**config.mk**
```make
export PLATFORM = ihp-sg13g2
export DESIGN_NAME = pipe_hazard_ctrl
export DESIGN_NICKNAME = d
export VERILOG_FILES = /design/src/rtl/cpu_pkg.sv /design/src/rtl/hz_decode.sv /design/src/rtl/pipe_hazard_ctrl.sv
export SDC_FILE = /design/constraint.sdc
export NUM_CORES = 1
export LEC_CHECK = 0
export ABC_AREA = 1
export BUFFER_PORTS_ARGS = -buffer_cell sg13g2_buf_2
export CAP_MARGIN = 20
export CORE_MARGIN = 20
export CORE_UTILIZATION = 40
export DETAILED_ROUTE_END_ITERATION = 8
export HOLD_SLACK_MARGIN = 0.12
export SLEW_MARGIN = 20
export SYNTH_ARGS = -nofsm -noshare
export SYNTH_HDL_FRONTEND = slang
export SYNTH_HIERARCHICAL = 1
export SYNTH_SLANG_ARGS = --single-unit
```
**constraint.sdc**
```tcl
create_clock -name clk -period 1.82 [get_ports clk]
set_input_delay 0.182 -clock clk [delete_from_list [all_inputs] [get_ports clk]]
set_output_delay 0.182 -clock clk [all_outputs]
set_load 0.02 [all_outputs]
```
**src/rtl/cpu_pkg.sv**
```systemverilog
// Shared LEGv8 pipeline types: opcode constants, shadow-stage record, forwarding
// select and hazard FSM encodings, plus the forwarding priority helper.
package cpu_pkg;

   localparam logic [10:0] OP_LDUR  = 11'b11111000010;
   localparam logic [10:0] OP_STUR  = 11'b11111000000;
   localparam logic [10:0] OP_ADD   = 11'b10001011000;
   localparam logic [10:0] OP_SUB   = 11'b11001011000;
   localparam logic [10:0] OP_ADDS  = 11'b10101011000;
   localparam logic [10:0] OP_SUBS  = 11'b11101011000;
   localparam logic [10:0] OP_AND   = 11'b10001010000;
   localparam logic [10:0] OP_ORR   = 11'b10101010000;
   localparam logic [10:0] OP_EOR   = 11'b11001010000;
   localparam logic [9:0]  OP_ADDI  = 10'b1001000100;
   localparam logic [7:0]  OP_CBZ   = 8'b10110100;
   localparam logic [7:0]  OP_BCOND = 8'b01010100;
   localparam logic [5:0]  OP_B     = 6'b000101;

   typedef enum logic [1:0] {
      FWD_RF    = 2'b00,
      FWD_MEMWB = 2'b01,
      FWD_EXMEM = 2'b10
   } fwd_sel_e;

   typedef struct packed {
      logic       valid;
      logic [4:0] rd;
      logic       wr;
      logic       ld;
   } stage_info_t;

   typedef enum logic [1:0] {
      RUN   = 2'b00,
      STALL = 2'b01,
      FLUSH = 2'b10
   } hz_state_e;

   localparam stage_info_t STAGE_EMPTY = '{valid: 1'b0, rd: 5'd0, wr: 1'b0, ld: 1'b0};

   // The youngest producer wins: EX/MEM result beats MEM/WB data.
   function automatic fwd_sel_e fwd_pick(input stage_info_t ex,
                                         input stage_info_t mem,
                                         input logic [4:0]  src,
                                         input logic        use_src);
      fwd_sel_e sel;
      if (use_src && ex.valid && ex.wr && (ex.rd == src)) begin
         sel = FWD_EXMEM;
      end else if (use_src && mem.valid && mem.wr && (mem.rd == src)) begin
         sel = FWD_MEMWB;
      end else begin
         sel = FWD_RF;
      end
      return sel;
   endfunction

endpackage

```
**src/rtl/hz_decode.sv**
```systemverilog
// Combinational LEGv8 register-usage decode for the instruction held in IF/ID.
module hz_decode
   import cpu_pkg::*;
#(
   parameter int unsigned ZERO_REG = 31
) (
   input  logic [31:0] instr_i,
   output logic [4:0]  src1_o,
   output logic        use1_o,
   output logic [4:0]  src2_o,
   output logic        use2_o,
   output logic [4:0]  dest_o,
   output logic        wr_o,
   output logic        ld_o
);

   localparam logic [4:0] ZR_IDX = ZERO_REG[4:0];

   logic [10:0] op11_s;
   logic        use1_raw_s;
   logic        use2_raw_s;
   logic        wr_raw_s;
   logic        ld_raw_s;
   logic        imm_unused_s;

   assign op11_s       = instr_i[31:21];
   assign imm_unused_s = ^instr_i[15:10];

   // Register fields by format; B and B.cond fall through as using and writing nothing.
   always_comb begin
      src1_o     = instr_i[9:5];
      src2_o     = instr_i[20:16];
      dest_o     = instr_i[4:0];
      use1_raw_s = 1'b0;
      use2_raw_s = 1'b0;
      wr_raw_s   = 1'b0;
      ld_raw_s   = 1'b0;
      if (op11_s inside {OP_ADD, OP_SUB, OP_ADDS, OP_SUBS, OP_AND, OP_ORR, OP_EOR}) begin
         use1_raw_s = 1'b1;
         use2_raw_s = 1'b1;
         wr_raw_s   = 1'b1;
      end else if (op11_s == OP_LDUR) begin
         use1_raw_s = 1'b1;
         wr_raw_s   = 1'b1;
         ld_raw_s   = 1'b1;
      end else if (op11_s == OP_STUR) begin
         use1_raw_s = 1'b1;
         use2_raw_s = 1'b1;
         src2_o     = instr_i[4:0];
      end else if (instr_i[31:22] == OP_ADDI) begin
         use1_raw_s = 1'b1;
         wr_raw_s   = 1'b1;
      end else if (instr_i[31:24] == OP_CBZ) begin
         use2_raw_s = 1'b1;
         src2_o     = instr_i[4:0];
      end else begin
         use1_raw_s = 1'b0;
      end
   end

   assign use1_o = use1_raw_s & (src1_o != ZR_IDX);
   assign use2_o = use2_raw_s & (src2_o != ZR_IDX);
   assign wr_o   = wr_raw_s & (dest_o != ZR_IDX);
   assign ld_o   = ld_raw_s & wr_o;

endmodule

```
**src/rtl/pipe_hazard_ctrl.sv**
```systemverilog
// Hazard/sequencing controller for the 5-stage LEGv8 pipeline: load-use stalls,
// taken-branch flushes and registered EX-stage forwarding selects.
module pipe_hazard_ctrl
   import cpu_pkg::*;
#(
   parameter int unsigned CNT_W    = 16,
   parameter int unsigned ZERO_REG = 31
) (
   input  logic             clk,
   input  logic             reset,
   input  logic [31:0]      id_instr,
   input  logic             id_valid,
   input  logic             branch_taken,
   output logic             pc_write,
   output logic             ifid_write,
   output logic             ifid_flush,
   output logic             idex_bubble,
   output logic [1:0]       fwd_a,
   output logic [1:0]       fwd_b,
   output logic [CNT_W-1:0] stall_cnt,
   output logic [CNT_W-1:0] flush_cnt
);

   logic [4:0]       dec_src1_s;
   logic [4:0]       dec_src2_s;
   logic [4:0]       dec_dest_s;
   logic             dec_use1_s;
   logic             dec_use2_s;
   logic             dec_wr_s;
   logic             dec_ld_s;
   logic             use1_s;
   logic             use2_s;
   logic             load_use_s;
   logic             flush_s;
   logic             stall_s;
   stage_info_t      ex_q, ex_d;
   stage_info_t      mem_q;
   stage_info_t      wb_q;
   hz_state_e        state_q, state_d;
   fwd_sel_e         fwd_a_q, fwd_a_d;
   fwd_sel_e         fwd_b_q, fwd_b_d;
   logic [CNT_W-1:0] stall_cnt_q, stall_cnt_d;
   logic [CNT_W-1:0] flush_cnt_q, flush_cnt_d;
   logic             wb_unused_s;

   hz_decode #(.ZERO_REG(ZERO_REG)) u_decode (
      .instr_i (id_instr),
      .src1_o  (dec_src1_s),
      .use1_o  (dec_use1_s),
      .src2_o  (dec_src2_s),
      .use2_o  (dec_use2_s),
      .dest_o  (dec_dest_s),
      .wr_o    (dec_wr_s),
      .ld_o    (dec_ld_s)
   );

   assign use1_s = dec_use1_s & id_valid;
   assign use2_s = dec_use2_s & id_valid;

   // WB is tracked for completeness; regfile write-then-read already covers it.
   assign wb_unused_s = ^wb_q;

   // Hazard detection; a taken branch overrides any load-use stall.
   always_comb begin
      load_use_s = 1'b0;
      if (ex_q.valid && ex_q.ld && (state_q != STALL)) begin
         load_use_s = (use1_s && (ex_q.rd == dec_src1_s)) ||
                      (use2_s && (ex_q.rd == dec_src2_s));
      end else begin
         load_use_s = 1'b0;
      end
      flush_s = branch_taken;
      stall_s = load_use_s & ~flush_s;
   end

   // Pipeline-register controls respond in the same cycle.
   always_comb begin
      pc_write    = 1'b1;
      ifid_write  = 1'b1;
      ifid_flush  = 1'b0;
      idex_bubble = 1'b0;
      if (!reset) begin
         pc_write    = 1'b0;
         ifid_write  = 1'b0;
         ifid_flush  = 1'b1;
         idex_bubble = 1'b1;
      end else if (flush_s) begin
         pc_write    = 1'b1;
         ifid_write  = 1'b1;
         ifid_flush  = 1'b1;
         idex_bubble = 1'b1;
      end else if (stall_s) begin
         pc_write    = 1'b0;
         ifid_write  = 1'b0;
         ifid_flush  = 1'b0;
         idex_bubble = 1'b1;
      end else begin
         pc_write    = 1'b1;
         ifid_write  = 1'b1;
         ifid_flush  = 1'b0;
         idex_bubble = 1'b0;
      end
   end

   // Next state: FSM, EX shadow entry, forwarding selects and saturating counters.
   always_comb begin
      state_d     = RUN;
      ex_d        = STAGE_EMPTY;
      fwd_a_d     = FWD_RF;
      fwd_b_d     = FWD_RF;
      stall_cnt_d = stall_cnt_q;
      flush_cnt_d = flush_cnt_q;
      if (flush_s) begin
         state_d = FLUSH;
      end else if (stall_s) begin
         state_d = STALL;
      end else begin
         state_d = RUN;
         ex_d    = '{valid: id_valid, rd: dec_dest_s,
                     wr: dec_wr_s & id_valid, ld: dec_ld_s & id_valid};
         fwd_a_d = fwd_pick(ex_q, mem_q, dec_src1_s, use1_s);
         fwd_b_d = fwd_pick(ex_q, mem_q, dec_src2_s, use2_s);
      end
      if (stall_s && (stall_cnt_q != {CNT_W{1'b1}})) begin
         stall_cnt_d = stall_cnt_q + CNT_W'(1);
      end else begin
         stall_cnt_d = stall_cnt_q;
      end
      if (flush_s && (flush_cnt_q != {CNT_W{1'b1}})) begin
         flush_cnt_d = flush_cnt_q + CNT_W'(1);
      end else begin
         flush_cnt_d = flush_cnt_q;
      end
   end

   // State registers with asynchronous active-low reset.
   always_ff @(posedge clk or negedge reset) begin
      if (!reset) begin
         state_q     <= RUN;
         ex_q        <= STAGE_EMPTY;
         mem_q       <= STAGE_EMPTY;
         wb_q        <= STAGE_EMPTY;
         fwd_a_q     <= FWD_RF;
         fwd_b_q     <= FWD_RF;
         stall_cnt_q <= {CNT_W{1'b0}};
         flush_cnt_q <= {CNT_W{1'b0}};
      end else begin
         state_q     <= state_d;
         ex_q        <= ex_d;
         mem_q       <= ex_q;
         wb_q        <= mem_q;
         fwd_a_q     <= fwd_a_d;
         fwd_b_q     <= fwd_b_d;
         stall_cnt_q <= stall_cnt_d;
         flush_cnt_q <= flush_cnt_d;
      end
   end

   assign fwd_a     = fwd_a_q;
   assign fwd_b     = fwd_b_q;
   assign stall_cnt = stall_cnt_q;
   assign flush_cnt = flush_cnt_q;

endmodule

```
**ihp-sg13g2_excerpts/config.mk**
```make
# Some lines of ihp-sg13g2/config.mk
# The design's config.mk overrides what is set with ?=.
export DONT_USE_CELLS += \
sg13g2_lgcp_1 \
sg13g2_sighold \
sg13g2_slgcp_1 \
sg13g2_dfrbp_2
export CORE_MARGIN ?= 17.5
export PLACE_DENSITY ?= 0.65
export MIN_ROUTING_LAYER    ?= Metal2
export MAX_ROUTING_LAYER    ?= Metal5
```
**ihp-sg13g2_excerpts/tech.lef**
```lef
# Some lines of ihp-sg13g2/lef/sg13g2_tech.lef
LAYER Metal1
  TYPE ROUTING ;
  DIRECTION HORIZONTAL ;
  PITCH 0.42 ;
  WIDTH 0.16 ;
END Metal1
LAYER Metal2
  TYPE ROUTING ;
  DIRECTION VERTICAL ;
  PITCH 0.48 ;
  WIDTH 0.20 ;
END Metal2
LAYER Metal3
  TYPE ROUTING ;
  DIRECTION HORIZONTAL ;
  PITCH 0.42 ;
  WIDTH 0.20 ;
END Metal3
LAYER Metal4
  TYPE ROUTING ;
  DIRECTION VERTICAL ;
  PITCH 0.48 ;
  WIDTH 0.20 ;
END Metal4
LAYER Metal5
  TYPE ROUTING ;
  DIRECTION HORIZONTAL ;
  PITCH 0.42 ;
  WIDTH 0.20 ;
END Metal5
# Some lines of ihp-sg13g2/lef/sg13g2_stdcell.lef
SITE CoreSite
  CLASS CORE ;
  SIZE 0.48 BY 3.78 ;
END CoreSite
```
**ihp-sg13g2_excerpts/setRC.tcl**
```tcl
# Some lines of ihp-sg13g2/setRC.tcl
# kohm/um and pF/um, for estimates until the routed wires are extracted.
set_layer_rc -layer Metal2 -resistance 2.53519E-03 -capacitance 1.69121E-04
set_layer_rc -layer Metal3 -resistance 1.54329E-03 -capacitance 1.82832E-04
set_layer_rc -layer Metal4 -resistance 6.31424E-04 -capacitance 1.66454E-04
set_layer_rc -layer Metal5 -resistance 6.84051E-04 -capacitance 8.57431E-05
set_wire_rc -signal -resistance 2.07259E-03 -capacitance 1.73072E-04
set_wire_rc -clock -resistance 2.48603E-03 -capacitance 1.44812E-04
```
**ihp-sg13g2_excerpts/cells.lib**
```liberty
/* An excerpt, not the whole library; the values are those that the flow read. Cells: for some kinds
   of gate, the type with the most instances after synthesis (run 1). Some cells of the worst setup
   path after layout (run 1) are included. Delay tables are given for some arcs of that path, cut to
   the rows and columns near its slews and loads. Of an arc's conditions, only those that set its
   delay on the path are kept. Other cells, attributes and tables are omitted. */
/* ihp-sg13g2/lib/sg13g2_stdcell_typ_1p20V_25C.lib */
library (sg13g2_stdcell_typ_1p20V_25C) {
  delay_model : table_lookup;
  capacitive_load_unit (1,pf);
  leakage_power_unit : "1pW";
  time_unit : "1ns";
  voltage_unit : "1V";
  nom_temperature : 25;
  nom_voltage : 1.2;
  operating_conditions (sg13g2_stdcell_typ_1p20V_25C) {
    process : 1;
    temperature : 25;
    voltage : 1.2;
  }
  lu_table_template (TIMING_DELAY_7x7ds1) {
    variable_1 : input_net_transition;
    variable_2 : total_output_net_capacitance;
  }
  cell (sg13g2_a221oi_1) {
    area : 14.5152;
    pin (Y) {
      direction : "output";
      function : "!((A1*A2)+(B1*B2)+C1)";
      max_capacitance : 0.3;
      timing () {
        related_pin : "C1";
        timing_sense : negative_unate;
        timing_type : combinational;
        when : "(!A1 * !A2 * B1 * !B2)";
        cell_rise (TIMING_DELAY_7x7ds1) {
          index_1 ("0.0186, 0.0966");
          index_2 ("0.001, 0.0234, 0.039");
          values ( \
            "0.0608354, 0.227885, 0.341697", \
            "0.0892334, 0.26018, 0.37449" \
          );
        }
      }
    }
    pin (A1) {
      direction : "input";
      capacitance : 0.00296655;
    }
    pin (A2) {
      direction : "input";
      capacitance : 0.00300247;
    }
    pin (B1) {
      direction : "input";
      capacitance : 0.00292453;
    }
    pin (B2) {
      direction : "input";
      capacitance : 0.00302059;
    }
    pin (C1) {
      direction : "input";
      capacitance : 0.0028559;
    }
  }
  cell (sg13g2_buf_16) {
    area : 45.36;
    pin (X) {
      direction : "output";
      function : "A";
      max_capacitance : 4.8;
      timing () {
        related_pin : "A";
        timing_sense : positive_unate;
        timing_type : combinational;
        cell_fall (TIMING_DELAY_7x7ds1) {
          index_1 ("0.0186, 0.0966, 0.174");
          index_2 ("0.001, 0.3744");
          values ( \
            "0.0631229, 0.12956", \
            "0.100157, 0.167888", \
            "0.124746, 0.194519" \
          );
        }
      }
    }
    pin (A) {
      direction : "input";
      capacitance : 0.0170499;
    }
  }
  cell (sg13g2_dfrbpq_1) {
    area : 48.9888;
    cell_leakage_power : 510.516;
    pin (Q) {
      direction : "output";
      function : "IQ";
      max_capacitance : 0.3;
    }
    pin (CLK) {
      direction : "input";
      capacitance : 0.00276968;
    }
    pin (D) {
      direction : "input";
      capacitance : 0.00141962;
    }
    pin (RESET_B) {
      direction : "input";
      capacitance : 0.00508666;
    }
    ff (IQ,IQN) {
      clear : "RESET_B'";
      clocked_on : "CLK";
      next_state : "D";
    }
  }
  cell (sg13g2_inv_1) {
    area : 5.4432;
    cell_leakage_power : 63.0032;
    pin (Y) {
      direction : "output";
      function : "!(A)";
      max_capacitance : 0.3;
    }
    pin (A) {
      direction : "input";
      capacitance : 0.00286745;
    }
  }
  cell (sg13g2_inv_2) {
    area : 7.2576;
    pin (Y) {
      direction : "output";
      function : "!(A)";
      max_capacitance : 0.6;
      timing () {
        related_pin : "A";
        timing_sense : negative_unate;
        timing_type : combinational;
        cell_rise (TIMING_DELAY_7x7ds1) {
          index_1 ("0.0186, 0.0966");
          index_2 ("0.001, 0.0468");
          values ( \
            "0.0178818, 0.0843021", \
            "0.0336635, 0.126716" \
          );
        }
      }
    }
    pin (A) {
      direction : "input";
      capacitance : 0.00567488;
    }
  }
  cell (sg13g2_nand2_1) {
    area : 7.2576;
    cell_leakage_power : 81.2456;
    pin (Y) {
      direction : "output";
      function : "!(A*B)";
      max_capacitance : 0.3;
    }
    pin (A) {
      direction : "input";
      capacitance : 0.00288593;
    }
    pin (B) {
      direction : "input";
      capacitance : 0.00297812;
    }
  }
  cell (sg13g2_nand2_2) {
    area : 10.8864;
    pin (Y) {
      direction : "output";
      function : "!(A*B)";
      max_capacitance : 0.6;
      timing () {
        related_pin : "A";
        timing_sense : negative_unate;
        timing_type : combinational;
        cell_rise (TIMING_DELAY_7x7ds1) {
          index_1 ("0.0186, 0.0966");
          index_2 ("0.001, 0.0468");
          values ( \
            "0.0204448, 0.0866931", \
            "0.0389719, 0.129352" \
          );
        }
      }
      timing () {
        related_pin : "B";
        timing_sense : negative_unate;
        timing_type : combinational;
        cell_fall (TIMING_DELAY_7x7ds1) {
          index_1 ("0.0186, 0.0966");
          index_2 ("0.001, 0.0468");
          values ( \
            "0.0335398, 0.133185", \
            "0.0573555, 0.170153" \
          );
        }
      }
    }
    pin (A) {
      direction : "input";
      capacitance : 0.00559162;
    }
    pin (B) {
      direction : "input";
      capacitance : 0.00571313;
    }
  }
  cell (sg13g2_nor2_2) {
    area : 10.8864;
    pin (Y) {
      direction : "output";
      function : "!(A+B)";
      max_capacitance : 0.3;
      timing () {
        related_pin : "B";
        timing_sense : negative_unate;
        timing_type : combinational;
        cell_rise (TIMING_DELAY_7x7ds1) {
          index_1 ("0.0186, 0.0966, 0.174");
          index_2 ("0.001, 0.0234");
          values ( \
            "0.0310609, 0.0993172", \
            "0.0515849, 0.133242", \
            "0.062146, 0.161613" \
          );
        }
      }
    }
    pin (A) {
      direction : "input";
      capacitance : 0.00580332;
    }
    pin (B) {
      direction : "input";
      capacitance : 0.00560432;
    }
  }
  cell (sg13g2_nor2b_1) {
    area : 9.072;
    cell_leakage_power : 130.258;
    pin (Y) {
      direction : "output";
      function : "!(A+!B_N)";
      max_capacitance : 0.3;
    }
    pin (A) {
      direction : "input";
      capacitance : 0.00292348;
    }
    pin (B_N) {
      direction : "input";
      capacitance : 0.00226593;
    }
  }
}
```
# --- Yosys cells after proc, flatten, opt, wreduce, memory -nomap -nowiden ---
# Cells that the tools add are included.
totals:
  ff_bits: 53
  inputBits: 36
classes:
  eq_ne: 21
  addsub: 2
  n_bitwise: 10
  n_mux: 40
  reduce_logical: 20
ops:
  columns: ["op", "count"]
  rows:
  - ["11-bit equality test, second input constant", 9]
  - ["16-bit by 1-bit adder with 16-bit output, second input constant", 2]
  - ["16-bit inequality test, second input constant", 2]
  - ["1-bit 2-to-1 mux", 26]
  - ["5-bit 2-to-1 mux", 5]
  - ["5-bit equality test", 4]
  - ["1-bit logical AND", 18]
  - ["8-bit 2-to-1 mux", 2]
  - ["5-bit inequality test, second input constant", 3]
  - ["2-bit 2-to-1 mux", 7]
  - ["10-bit equality test, second input constant", 1]
  - ["1-bit AND", 9]
  - ["8-bit equality test, second input constant", 1]
  - ["7-bit nonzero test", 1]
  - ["2-bit by 1-bit inequality test with 1-bit output, second input constant", 1]
  - ["1-bit logical OR", 1]
  - ["1-bit inverter", 1]

# --- Depth between registers and ports, before layout ---
# Gate-level depths: netlist (run 1).
logic_depth:
  depth_word: 16
  ltp_mapped: 21
  ltp_nobuf: 20

# --- Cells and area by module ---
# The synthesis (run 1) kept the hierarchy.
by_module_without_submodules:
  columns: ["mod", "cells_each", "area_each_um2", "instances"]
  rows:
  - ["pipe_hazard_ctrl", 312, 4971.2, 1]
  - ["hz_decode", 69, 616.9, 1]

# --- Worst setup path before layout (run 1) ---
# OpenSTA, ideal clock, no wires.
synth_timing:
  path_kind: "reg2reg"
  startpoint: "reg flush_cnt_q[0] (netlist: flush_cnt[0])"
  endpoint: "reg flush_cnt_q[4] (netlist: flush_cnt[4])"
  path_buffers: 1
  arrival_time_ns: 1.665
  period_less_slack_ns: 1.784
  stages_incl_launch_ff: 12
  slack_ns: 0.036
  path_cell_list: "dfrbpq_1 nand2_2 nor3_2 nand4_1 nor3_2 nand3_1 nor3_2 nand3_1 nand2_2 buf_8 nand2_2 nand2_2"
synth_between:
  elab_chain_cells: 2
synth_lines:
  columns: ["item", "line_no", "text"]
  rows:
  - ["from (decl)", "pipe_hazard_ctrl.sv:43", "logic [CNT_W-1:0] flush_cnt_q, flush_cnt_d;"]
  - ["from (signal assigned)", "pipe_hazard_ctrl.sv:146", "flush_cnt_q <= {CNT_W{1'b0}};"]
  - ["from (signal assigned)", "pipe_hazard_ctrl.sv:155", "flush_cnt_q <= flush_cnt_d;"]
  - ["branches (longest 2 deep; another with 16-bit by 1-bit adder with 16-bit output)", null, null]
# Several ways; the timed one is not identified.
# A chain may end at the register's enable or synchronous reset.

# --- Worst setup path after layout (run 1) ---
layout_timing:
  startpoint: "in id_instr[23]"
  endpoint: "out idex_bubble"
layout_between:
  elab_chain_cells: 15
layout_lines:
  columns: ["item", "line_no", "text"]
  rows:
  - ["from (decl)", "pipe_hazard_ctrl.sv:11", "input logic [31:0] id_instr,"]
  - ["10-bit equality test", "hz_decode.sv:50", "end else if (instr_i[31:22] == OP_ADDI) begin"]
  - ["5-bit 2-to-1 mux", "hz_decode.sv:50", null]
  - ["5-bit 2-to-1 mux", "hz_decode.sv:46", "end else if (op11_s == OP_STUR) begin"]
  - ["5-bit 2-to-1 mux", "hz_decode.sv:42", "end else if (op11_s == OP_LDUR) begin"]
  - ["5-bit 2-to-1 mux *", "hz_decode.sv:38", "if (op11_s inside {OP_ADD, OP_SUB, OP_ADDS, OP_SUBS, OP_AND, OP_ORR, OP_EOR}) begin"]
  - ["net dec_src2_s[4]", "pipe_hazard_ctrl.sv:25", "logic [4:0] dec_src2_s;"]
  - ["5-bit inequality test *", "hz_decode.sv:62", "assign use2_o = use2_raw_s & (src2_o != ZR_IDX);"]
  - ["1-bit AND *", "hz_decode.sv:62", null]
  - ["net dec_use2_s", "pipe_hazard_ctrl.sv:28", "logic dec_use2_s;"]
  - ["1-bit AND *", "pipe_hazard_ctrl.sv:58", "assign use2_s = dec_use2_s & id_valid;"]
  - ["1-bit logical AND *", "pipe_hazard_ctrl.sv:68", "(use2_s && (ex_q.rd == dec_src2_s));"]
  - ["1-bit logical OR *", "pipe_hazard_ctrl.sv:67", "load_use_s = (use1_s && (ex_q.rd == dec_src1_s)) ||"]
  - ["1-bit 2-to-1 mux *", "pipe_hazard_ctrl.sv:66", "if (ex_q.valid && ex_q.ld && (state_q != STALL)) begin"]
  - ["1-bit AND *", "pipe_hazard_ctrl.sv:73", "stall_s = load_use_s & ~flush_s;"]
  - ["1-bit 2-to-1 mux *", "pipe_hazard_ctrl.sv:92", "end else if (stall_s) begin"]
  - ["1-bit 2-to-1 mux *", "pipe_hazard_ctrl.sv:87", "end else if (flush_s) begin"]
  - ["1-bit 2-to-1 mux *", "pipe_hazard_ctrl.sv:82", "if (!reset) begin"]
  - ["to (decl)", "pipe_hazard_ctrl.sv:17", "output logic idex_bubble,"]
# The timed path passes the listed nets; every way through them passes the cells marked *.

# --- Cells and area after synthesis (run 1), for the excerpt's cell types ---
synth_cell_usage:
  columns: ["cell_type", "count", "area_um2"]
  rows:
  - ["nand2_1", 58, 420.9]
  - ["dfrbpq_1", 53, 2596.4]
  - ["inv_1", 45, 244.9]
  - ["nand2_2", 30, 326.6]
  - ["nor2b_1", 21, 190.5]
  - ["a221oi_1", 5, 72.6]
  - ["nor2_2", 2, 21.8]
  - ["inv_2", 1, 7.3]
  - ["other types (22)", 166, 1707.1]
  - ["all cells", 381, 5588.1]

# --- Slew, load and delay along the final worst setup path (run 1) ---
# With extracted wires. A load is pins plus wire; the timer also models wire resistance, so a delay can differ from the table's value at that load.
layout_launch:
  path_kind: "in2out"
  input_arrival_ns: 0.1820
layout_arcs:
  columns: ["cell_type", "arc", "edges", "wire_delay_in_ns", "input_slew_ns", "fanout", "output_load_pF", "cell_delay_ns", "out_arrival_ns"]
  rows:
  - ["buf_16", "A to X", "fall to fall", 0.0003, 0.0007, 1, 0.0227, 0.0584, 0.2408]
  - ["inv_8", "A to Y", "fall to rise", 0.0001, 0.0196, 2, 0.0112, 0.0203, 0.2612]
  - ["nand2_2", "B to Y", "rise to fall", 0.0001, 0.0137, 2, 0.0127, 0.0571, 0.3184]
  - ["nor2_2", "B to Y", "fall to rise", 0.0002, 0.0472, 2, 0.0079, 0.0612, 0.3798]
  - ["nand4_1", "B to Y", "rise to fall", 0.0001, 0.0534, 1, 0.0045, 0.1113, 0.4911]
  - ["buf_4", "A to X", "fall to fall", 0.0000, 0.0891, 6, 0.0242, 0.1125, 0.6036]
  - ["buf_1", "A to X", "fall to fall", 0.0001, 0.0341, 2, 0.0069, 0.0738, 0.6775]
  - ["nand3_1", "A to Y", "fall to rise", 0.0000, 0.0308, 1, 0.0064, 0.0456, 0.7231]
  - ["nand2_2", "B to Y", "rise to fall", 0.0000, 0.0588, 2, 0.0105, 0.0678, 0.7909]
  - ["nand3_1", "C to Y", "fall to rise", 0.0001, 0.0457, 1, 0.0088, 0.0660, 0.8571]
  - ["nor2b_2", "A to Y", "rise to fall", 0.0001, 0.0589, 1, 0.0053, 0.0366, 0.8937]
  - ["nor2b_1", "A to Y", "fall to rise", 0.0001, 0.0261, 1, 0.0036, 0.0528, 0.9466]
  - ["nand2_1", "B to Y", "rise to fall", 0.0000, 0.0481, 2, 0.0077, 0.0734, 1.0200]
  - ["a221oi_1", "C1 to Y", "fall to rise", 0.0001, 0.0575, 1, 0.0094, 0.1380, 1.1581]
  - ["nand3_1", "A to Y", "rise to fall", 0.0002, 0.1794, 2, 0.0086, 0.1436, 1.3018]
  - ["nand2_1", "A to Y", "fall to rise", 0.0000, 0.1143, 1, 0.0075, 0.0725, 1.3743]
  - ["nand2_2", "A to Y", "rise to fall", 0.0001, 0.0616, 2, 0.0095, 0.0601, 1.4345]
  - ["inv_2", "A to Y", "fall to rise", 0.0001, 0.0461, 2, 0.0128, 0.0428, 1.4774]
  - ["buf_8", "A to X", "rise to rise", 0.0002, 0.0367, 2, 0.0184, 0.0715, 1.5490]
  - ["nor2b_2", "A to Y", "rise to fall", 0.0002, 0.0232, 3, 0.0131, 0.0364, 1.5856]
  - ["nand2_2", "A to Y", "fall to rise", 0.0000, 0.0376, 1, 0.0096, 0.0385, 1.6241]
  - ["buf_8", "A to X", "rise to rise", 0.0001, 0.0458, 1, 0.0245, 0.0782, 1.7024]
layout_capture:
  arrival_time_ns: 1.7027
  required_time_ns: 1.6380
  slack_ns: -0.0647

==> out/metrics.yaml, run 1 <==
global_routing:
  grt_pass1_wl_um: 18600
  grt-ovfl-total: 0
  antenna_found_initial: 0
  first_global_vias: 3035
  grt_max_degree: 9
  track_usage_pct: 6.40
setup_path:
  crit_required_ns: 1.64
  crit_type: "in2out"
  worstPathMaxFanout: 6
  end_kind: "output pin"
  crit_arrival_ns: 1.70
  start_kind: "input port"
layout:
  drive_gt1_share_pct: 28.6
  finalNetCount: 573
  num_antenna_cells: 0
  instances_no_fill: 538
  multi_input_area_sq_mm: 0.00260
  ff_latch_area_sq_mm: 0.00260
  fill_cells: 763
  syn_to_final_growth_pct: 29.3
  finalInstanceArea_sq_mm: 0.00723
floorplan:
  rows: 30
  taps: 0
  die_area_sq_mm: 0.0250
  coreArea_sq_mm: 0.0133
  die_w_um: 158
  design.portCount: 76
  die_h_um: 158
  initial_utilization_pct: 41.9
sta:
  setup_viol_count_final: 4
  fmax_mhz: 531
  clock_skew_ns: 0.00748
  drv_fanout: 0
  finalSetupTns_ns: -0.213
  relSlewSlack_pct: 90.1
  final_max_slew_viol_count: 0
  final.min_clock_period_ns: 1.88
  rsz0062_at_grt: "yes"
  hold_viol: 0
  worst-slew-pin-transition_ns: 0.248
  finalCritPeriodShare_pct: 104
  finalWorstSetupSlack_ns: -0.0647
place:
  placed_cells: 501
  dp_hpwl_um: 8860
  post_dp_cell_area_sq_mm: 0.00661
  dpl_worst_slack_ns: -0.144
  gp_congestion: 0.520
  io_buffers: 69
yosys:
  synth_top_area_cell: "dfrbpq_1"
  ys_types: 30
  synth_area_leaders: "dfrbpq_1, nand2_1, nand3_1"
  synth_top_cell_area_share_pct: 46.5
  syn-num-nets: 417
  ys_ff_latch: 53
  syn_area_sq_mm: 0.00559
  synth-seq-area-share_pct: 46.5
  yosys_warnings: 4
  syn_area_per_cell_sq_um: 14.7
  synthCells: 381
pwr:
  internal-power_uw: 1950
  powerDensity_mw_per_mm2: 332
  leakage_uw: 0.423
  power.switching_uw: 441
  pwr-share-clk_pct: 18.1
  total_power_uw: 2400
  ir_drop_mv: 4.16
  switching_share_pct: 18.4
  pwr-share-seq_pct: 69.7
  combPwrFrac_pct: 12.2
routing:
  drt_first_pass_iters: 4
  vias_per_cell: 5.45
  drtIter0Drc: 114
  ant_nets: 0
  wl_um: 11500
  drc: 0
  vias: 2934
  post_drt_wl_per_cell_um: 21.4
clocking:
  clockBufferDepth: 2
  tritoncts: "done"
  path_clk_slew_ns: 0.05
  cts_buffers: 9
  cts.sinks: 53
  clock-root-buffer: "buf_4"
  htreeDepth: 3
  worstSkewPairLatency_ns: 0.23
run:
  maxCapViolations: 0
status:
  violations: "setup timing"
  status: "finished, violations left"
hold_path:
  hp-class: "in2reg"
-- worst max-delay path, cell delays in order --
cell and delay, ns:
buf_16 0.06, inv_8 0.02, nand2_2 0.06, nor2_2 0.06, nand4_1 0.11, buf_4 0.11
buf_1 0.07, nand3_1 0.05, nand2_2 0.07, nand3_1 0.07, nor2b_2 0.04, nor2b_1 0.05
nand2_1 0.07, a221oi_1 0.14, nand3_1 0.14, nand2_1 0.07, nand2_2 0.06, inv_2 0.04
buf_8 0.07, nor2b_2 0.04, nand2_2 0.04, buf_8 0.08
-- registers in the layout, indices dropped and copies added (netlist names) --
signal,flops
state_q,2
fwd_b,2
stall_cnt,16
ex_q,8
flush_cnt,16
mem_q,7
fwd_a,2
-- power by group through the flow --
stage               clock, uW  sequential (uW)  combinational, uW
floorplan                   0             1710                130
global placement            0             1690                261
detailed placement          0             1690                269
CTS                       445             1670                284
global route              486             1670                321
finish                    434             1670                293
-- final cells by class --
cell class,count,share of cell area [%]
timing repair buffer,165,22.0
clock buffer,9,1.81
inverter,48,4.04
clock inverter,3,0.226
sequential,53,35.9
multi-input combinational,260,36.0
-- layer usage --
| metal | global-route usage, % | part of all wire, % | routed length [um] |
|---|---|---|---|
| Metal2 | 16.4 | 54 | 6220 |
| Metal3 | 9.98 | 43 | 4980 |
| Metal4 | 0 | 2.9 | 332 |
| Metal5 | 0 | 0 | 0 |
-- placed cells by master, fill, tap and decap left out, types with 2 or more instances in the layout --
cell	n
nor3_1	6
nand4_1	10
inv_2	3
inv_8	2
nand2_1	53
buf_2	74
nor2_2	3
a22oi_1	7
o21ai_1	9
nor2b_1	18
nand3_1	46
inv_1	46
and3_1	3
nand2_2	35
nand2b_1	6
buf_16	2
nor3_2	10
buf_4	14
xor2_1	9
dfrbpq_1	53
a21oi_1	7
buf_8	6
dlygate4sd3_1	5
nor2b_2	4
buf_1	73
nor2_1	11
a221oi_1	5
nand3b_1	4
xnor2_1	10
and2_1	2
-- cells in the mapped netlist (all sizes together) --
| cell | n |
|---|---|
| nor3 | 16 |
| nor4 | 1 |
| nor2 | 14 |
| and2 | 2 |
| nand3 | 46 |
| nand4 | 10 |
| and3 | 3 |
| dfrbpq | 53 |
| xnor2 | 10 |
| inv | 48 |
| xor2 | 9 |
| nand2b | 6 |
| nand2 | 88 |
| a21oi | 7 |
| and4 | 1 |
| nor2b | 22 |
| a22oi | 7 |
| a221oi | 5 |
| buf | 20 |
| nand3b | 4 |
| o21ai | 9 |
-- repair_timing --
item / 4_1_cts / 5_1_grt
hold buffers: 4 / 1
endpoints found under the hold margin: 5 / 2
pin swaps: 7 / 23
resized for setup: 11 / 22
setup buffers: 26 / 5
cloned: 0 / 0
endpoints found under the setup margin: 3 / 30
-- metrics by stage --
step	hold slack [ns]	util [%]
floorplan	0.203	-
global placement	0.207	49.6
detailed placement	0.211	49.6
CTS	0.0861	53.3
global route	0.0766	54.2
finish	0.0921	54.2
-- cells by family (layout without fill, tap and decap cells) --
family                 Yosys count  in the layout  synth area share [%]
buffers and inverters           68            225                  8.25
XOR/XNOR                        19             19                  4.94
AO/OA/AOI/OAI                   28             28                  5.26
AND/OR/NAND/NOR                213            213                  35.1
flip-flops                      53             53                  46.5
-- worst paths after layout --
kind / cells past startpoint / end / from / slack [ns]
min reg2reg: 0 / mem_q[1]$_DFF_PN0_ / ex_q[1]$_DFF_PN0_ / 0.22
max in group asynchronous: 4 / fwd_b[1]$_DFF_PN0_ / reset / 1.05
min in group asynchronous: 1 / stall_cnt[2]$_DFFE_PN0P_ / reset / 0.17
min: 1 / state_q[1]$_DFF_PN0_ / branch_taken / 0.09
max reg2reg: 12 / stall_cnt[11]$_DFFE_PN0P_ / stall_cnt[0]$_DFFE_PN0P_ / 0.22
max: 22 / idex_bubble / id_instr[23] / -0.06
Note: power is estimated with default switching activity, not from simulation.
==> run 2: changes to the inputs <==
BUFFER_PORTS_ARGS = -buffer_cell sg13g2_buf_4   (was -buffer_cell sg13g2_buf_2)
CORE_UTILIZATION = 50   (was 40)
PLACE_DENSITY = 0.78   (was default)
SKIP_LAST_GASP = 1   (was default)
==> out/metrics.yaml, run 2 (same netlist as run 1, synthesis figures left out) <==
place:
  dp_hpwl_um: 8930
  gp_congestion: 0.514
  io_buffers: 69
  dpl_worst_slack_ns: -0.160
floorplan:
  die_h_um: 146
  coreArea_sq_mm: 0.0107
  die_area_sq_mm: 0.0212
  die_w_um: 146
  rows: 27
  initial_utilization_pct: 52.1
  taps: 0
  design.portCount: 76
layout:
  multi_input_area_sq_mm: 0.00259
  layout_commonest_cell: "buf_4"
  drive_gt1_share_pct: 27.6
  num_antenna_cells: 0
  mostFrequentLayoutCells: "buf_4, buf_1, dfrbpq_1"
  ff_latch_area_sq_mm: 0.00260
  final_core_util_pct: 69.2
  syn_to_final_growth_pct: 32.9
  finalNetCount: 564
  fill_cells: 530
pwr:
  powerDensity_mw_per_mm2: 325
  ir_drop_mv: 4.80
  power.switching_uw: 429
  combPwrFrac_pct: 13.1
  pwr-share-seq_pct: 69.4
  switching_share_pct: 17.8
  leakage_uw: 0.258
  pwr-share-clk_pct: 17.5
  internal-power_uw: 1980
setup_path:
  crit_type: "in2reg"
  cpMostUsedCell: "nand2_2"
  rr_worst_depth: 10
  cp_slowest_cell: "nand3_1"
  end_kind: "flop"
  cp_top_family: "simple AND/OR/NAND/NOR gates"
  critPathBufInv: 5
  crit_required_ns: 1.93
  worstPathCellList: "buf_16 -> inv_8 -> nand2_2 -> nor2_2 -> nand4_1 -> buf_4 -> nand2_2 -> nand2b_1 -> nand2_2 -> nor2_2 -> nor2b_1 -> nor2b_1 -> nand2_2 -> a221oi_1 -> nand3_1 -> nand2_1 -> nand2_2 -> inv_4 -> buf_1 -> nand3_1 -> nand2_1 -> nor2b_1"
  cpPeakStageDelay_ns: 0.19
  cp.depth: 22
  crit_arrival_ns: 1.95
  start_kind: "input port"
  worstPathMaxFanout: 6
global_routing:
  grt_max_degree: 9
  first_global_vias: 2936
  grt-ovfl-total: 0
  grt_pass1_wl_um: 18400
  track_usage_pct: 7.38
  antenna_found_initial: 0
routing:
  drt_first_pass_iters: 5
  drc: 0
  wl_um: 11300
  vias_per_cell: 5.47
  post_drt_wl_per_cell_um: 21.3
  drtIter0Drc: 167
  vias: 2895
  ant_nets: 0
clocking:
  worstSkewPairLatency_ns: 0.24
  cts_buffers: 9
  cts.sinks: 53
  clockBufferDepth: 2
  htreeDepth: 3
  tritoncts: "done"
  path_clk_slew_ns: 0.05
  clock-root-buffer: "buf_4"
sta:
  worst-slew-pin-transition_ns: 0.215
  drv_fanout: 0
  fmax_mhz: 543
  rsz0062_at_grt: "yes"
  hold_viol: 0
  finalWorstSetupSlack_ns: -0.0213
  holdWs_ns: 0.146
  final.min_clock_period_ns: 1.84
  setup_viol_count_final: 2
  relSlewSlack_pct: 91.4
  clock_skew_ns: 0.0106
  final_max_slew_viol_count: 0
  finalCritPeriodShare_pct: 101
run:
  maxCapViolations: 0
hold_path:
  hp-class: "in2async"
status:
  status: "finished, violations left"
  violations: "setup timing"
run 2: per-stage QoR:
step           instances  cell area, sq um  setup TNS [ns]  total power [uW]
6_report             529              7430         -0.0350              2410
5_1_grt              529              7430           -2.30              2500
4_1_cts              521              7230               0              2410
3_5_place_dp         499              6950           -3.69              1990
3_3_place_gp         499              6950           -2.40              1980
2_1_floorplan        381              5590               0              1840
run 2: final timing paths:
kind,from,to,slack (ns)
min in group clk,ex_q[1]$_DFF_PN0_,mem_q[1]$_DFF_PN0_,0.23
min,reset,stall_cnt[6]$_DFFE_PN0P_,0.15
max in group asynchronous,reset,flush_cnt[0]$_DFFE_PN0P_,1.17
max reg2reg,stall_cnt[0]$_DFFE_PN0P_,stall_cnt[2]$_DFFE_PN0P_,0.20
max,id_instr[25],stall_cnt[14]$_DFFE_PN0P_,-0.02
min reg2reg,ex_q[1]$_DFF_PN0_,mem_q[1]$_DFF_PN0_,0.23
run 2: layout make-up:
type                            count  share of cell area, %
Sequential cell                    53                   35.0
Multi-Input combinational cell    260                   34.8
Timing Repair Buffer              156                   24.3
Inverter                           48                   3.96
Clock buffer                        9                   1.76
Clock inverter                      3                  0.220
run 2: per-layer routing:
layer / vias to the layer above / track usage (%) / wire length [um]
Metal2: 1270 / 20.8 / 6570
Metal1: 1573 / - / -
Metal3: 52 / 10.1 / 4340
Metal5: - / 0 / 0
Metal4: 0 / 0 / 354
run 2: power by group through the flow:
| stage | clock [uW] | sequential [uW] | combinational, uW |
|---|---|---|---|
| after floorplan | 0 | 1710 | 130 |
| after global placement | 0 | 1690 | 287 |
| after detailed placement | 0 | 1690 | 295 |
| after CTS | 435 | 1670 | 305 |
| after global routing | 477 | 1680 | 342 |
| final | 423 | 1670 | 316 |
run 2: what timing repair did:
item | 4_1_cts | 5_1_grt
setup buffers | 4 | 8
hold buffers | 6 | 1
resized for setup | 4 | 19
endpoints found under the setup margin | 3 | 19
pin swaps | 0 | 12
endpoints found under the hold margin | 6 | 1
==> run 3: changes to the inputs <==
CORE_ASPECT_RATIO = 0.7   (was default)
==> out/metrics.yaml, run 3 (same netlist as run 1, synthesis figures left out) <==
clocking:
  cts.sinks: 53
  tritoncts: "done"
  clock-root-buffer: "buf_4"
  cts_buffers: 9
  worstSkewPairLatency_ns: 0.24
  path_clk_slew_ns: 0.05
  clockBufferDepth: 2
  htreeDepth: 3
sta:
  finalWorstSetupSlack_ns: -0.0510
  rsz0062_at_grt: "yes"
  final_max_slew_viol_count: 0
  clock_skew_ns: 0.00573
  worst-slew-pin-transition_ns: 0.244
  hold_viol: 0
  relSlewSlack_pct: 90.3
  setup_viol_count_final: 12
  drv_fanout: 0
  final.min_clock_period_ns: 1.87
  fmax_mhz: 534
  finalCritPeriodShare_pct: 103
  finalSetupTns_ns: -0.239
floorplan:
  rows: 22
  taps: 0
  initial_utilization_pct: 53.4
  die_area_sq_mm: 0.0214
  die_w_um: 166
  coreArea_sq_mm: 0.0105
  design.portCount: 76
  die_h_um: 128
global_routing:
  grt-ovfl-total: 0
  grt_max_degree: 9
  track_usage_pct: 7.64
  first_global_vias: 3009
  antenna_found_initial: 0
  grt_pass1_wl_um: 18800
pwr:
  leakage_uw: 0.238
  ir_drop_mv: 10.1
  powerDensity_mw_per_mm2: 316
  total_power_uw: 2430
layout:
  num_antenna_cells: 0
  mostFrequentLayoutCells: "buf_4, buf_1, dfrbpq_1"
  syn_to_final_growth_pct: 37.4
  finalNetCount: 571
  layout_commonest_cell: "buf_4"
  drive_gt1_share_pct: 32.1
  fill_cells: 468
routing:
  vias_per_cell: 5.50
  drc: 0
  wl_metal2_um: 6570
  wl_metal4_um: 341
  post_drt_wl_per_cell_um: 22.3
  drtIter0Drc: 150
  wl_um: 12000
  wl_metal3_um: 5070
  drt_first_pass_iters: 4
  ant_nets: 0
  vias: 2946
setup_path:
  crit_arrival_ns: 1.69
  crit_required_ns: 1.64
  crit_type: "in2out"
  start_kind: "input port"
  crit-reg2reg-launch: "stall_cnt[0]$_DFFE_PN0P_"
  crit_path_start: "id_instr[27]"
  end_kind: "output pin"
  worstPathMaxFanout: 7
run:
  maxCapViolations: 0
place:
  io_buffers: 69
  dp_hpwl_um: 9240
  gp_congestion: 0.538
hold_path:
  hp-class: "in2reg"
  min_from: "branch_taken"
status:
  violations: "setup timing"
  status: "finished, violations left"
[run 3: final timing paths]
path,end,slack [ns],cells past startpoint
max,idex_bubble,-0.05,20
min,flush_cnt[12]$_DFFE_PN0P_,0.15,3
max reg2reg,stall_cnt[6]$_DFFE_PN0P_,0.13,13
min reg2reg,mem_q[1]$_DFF_PN0_,0.23,0
max in group asynchronous,flush_cnt[5]$_DFFE_PN0P_,1.03,4
min in group asynchronous,stall_cnt[3]$_DFFE_PN0P_,0.17,1
[run 3: per-layer routing]
metal / part of all wire (%) / vias to the layer above / GRT usage, %
Metal1: - / 1590 / -
Metal5: 0 / - / 0
Metal3: 42 / 59 / 11.7
Metal4: 2.8 / 0 / 0
Metal2: 55 / 1297 / 20.1
[run 3: report_power, final]
group | switching, uW | internal, uW
clock | 245 | 187
combinational | 153 | 166
sequential | 44.5 | 1630
total | 443 | 1980
[run 3: worst max-delay path: stages]
cell and delay [ns]:
buf_4 0.07, nand2_1 0.07, nor2_2 0.06, nand4_1 0.12
buf_4 0.12, nand2_2 0.06, nand2b_1 0.09, nand2_2 0.05
nor2_2 0.04, nor2b_2 0.08, nor2b_1 0.06, nand2_1 0.08
a221oi_1 0.13, nand3_1 0.13, nand2_1 0.07, nand2_2 0.07
inv_4 0.04, nor2b_2 0.05, nand2_2 0.04, buf_8 0.08
[run 3: final cells by class]
type	instances	area (sq um)	share of cell area, %
Multi-Input combinational cell	260	2660	34.6
Sequential cell	53	2600	33.8
Timing Repair Buffer	163	1990	25.9
Inverter	48	288	3.76
Clock buffer	9	131	1.70
Clock inverter	3	16.3	0.213
[run 3: stage by stage]
stage / worst slack, ns / cells / cell area, sq um / utilization [%] / hold WS (ns)
2_1_floorplan: 0.0364 / 381 / 5590 / - / 0.203
3_3_place_gp: -0.111 / 500 / 6940 / 66.3 / 0.213
3_5_place_dp: -0.196 / 500 / 6940 / 66.3 / 0.218
4_1_cts: -0.00523 / 523 / 7240 / 69.2 / 0.130
5_1_grt: -0.236 / 536 / 7680 / 73.4 / 0.135
6_report: -0.0510 / 536 / 7680 / 73.4 / 0.149
[run 3: repair_timing]
item                                   in CTS  in global routing
setup endpoints to repair                   3                 36
gates resized for setup                     5                 55
setup buffers                               5                 14
endpoints found under the hold margin       6                  0
pin swaps                                   3                 19
hold buffers                                6                  0
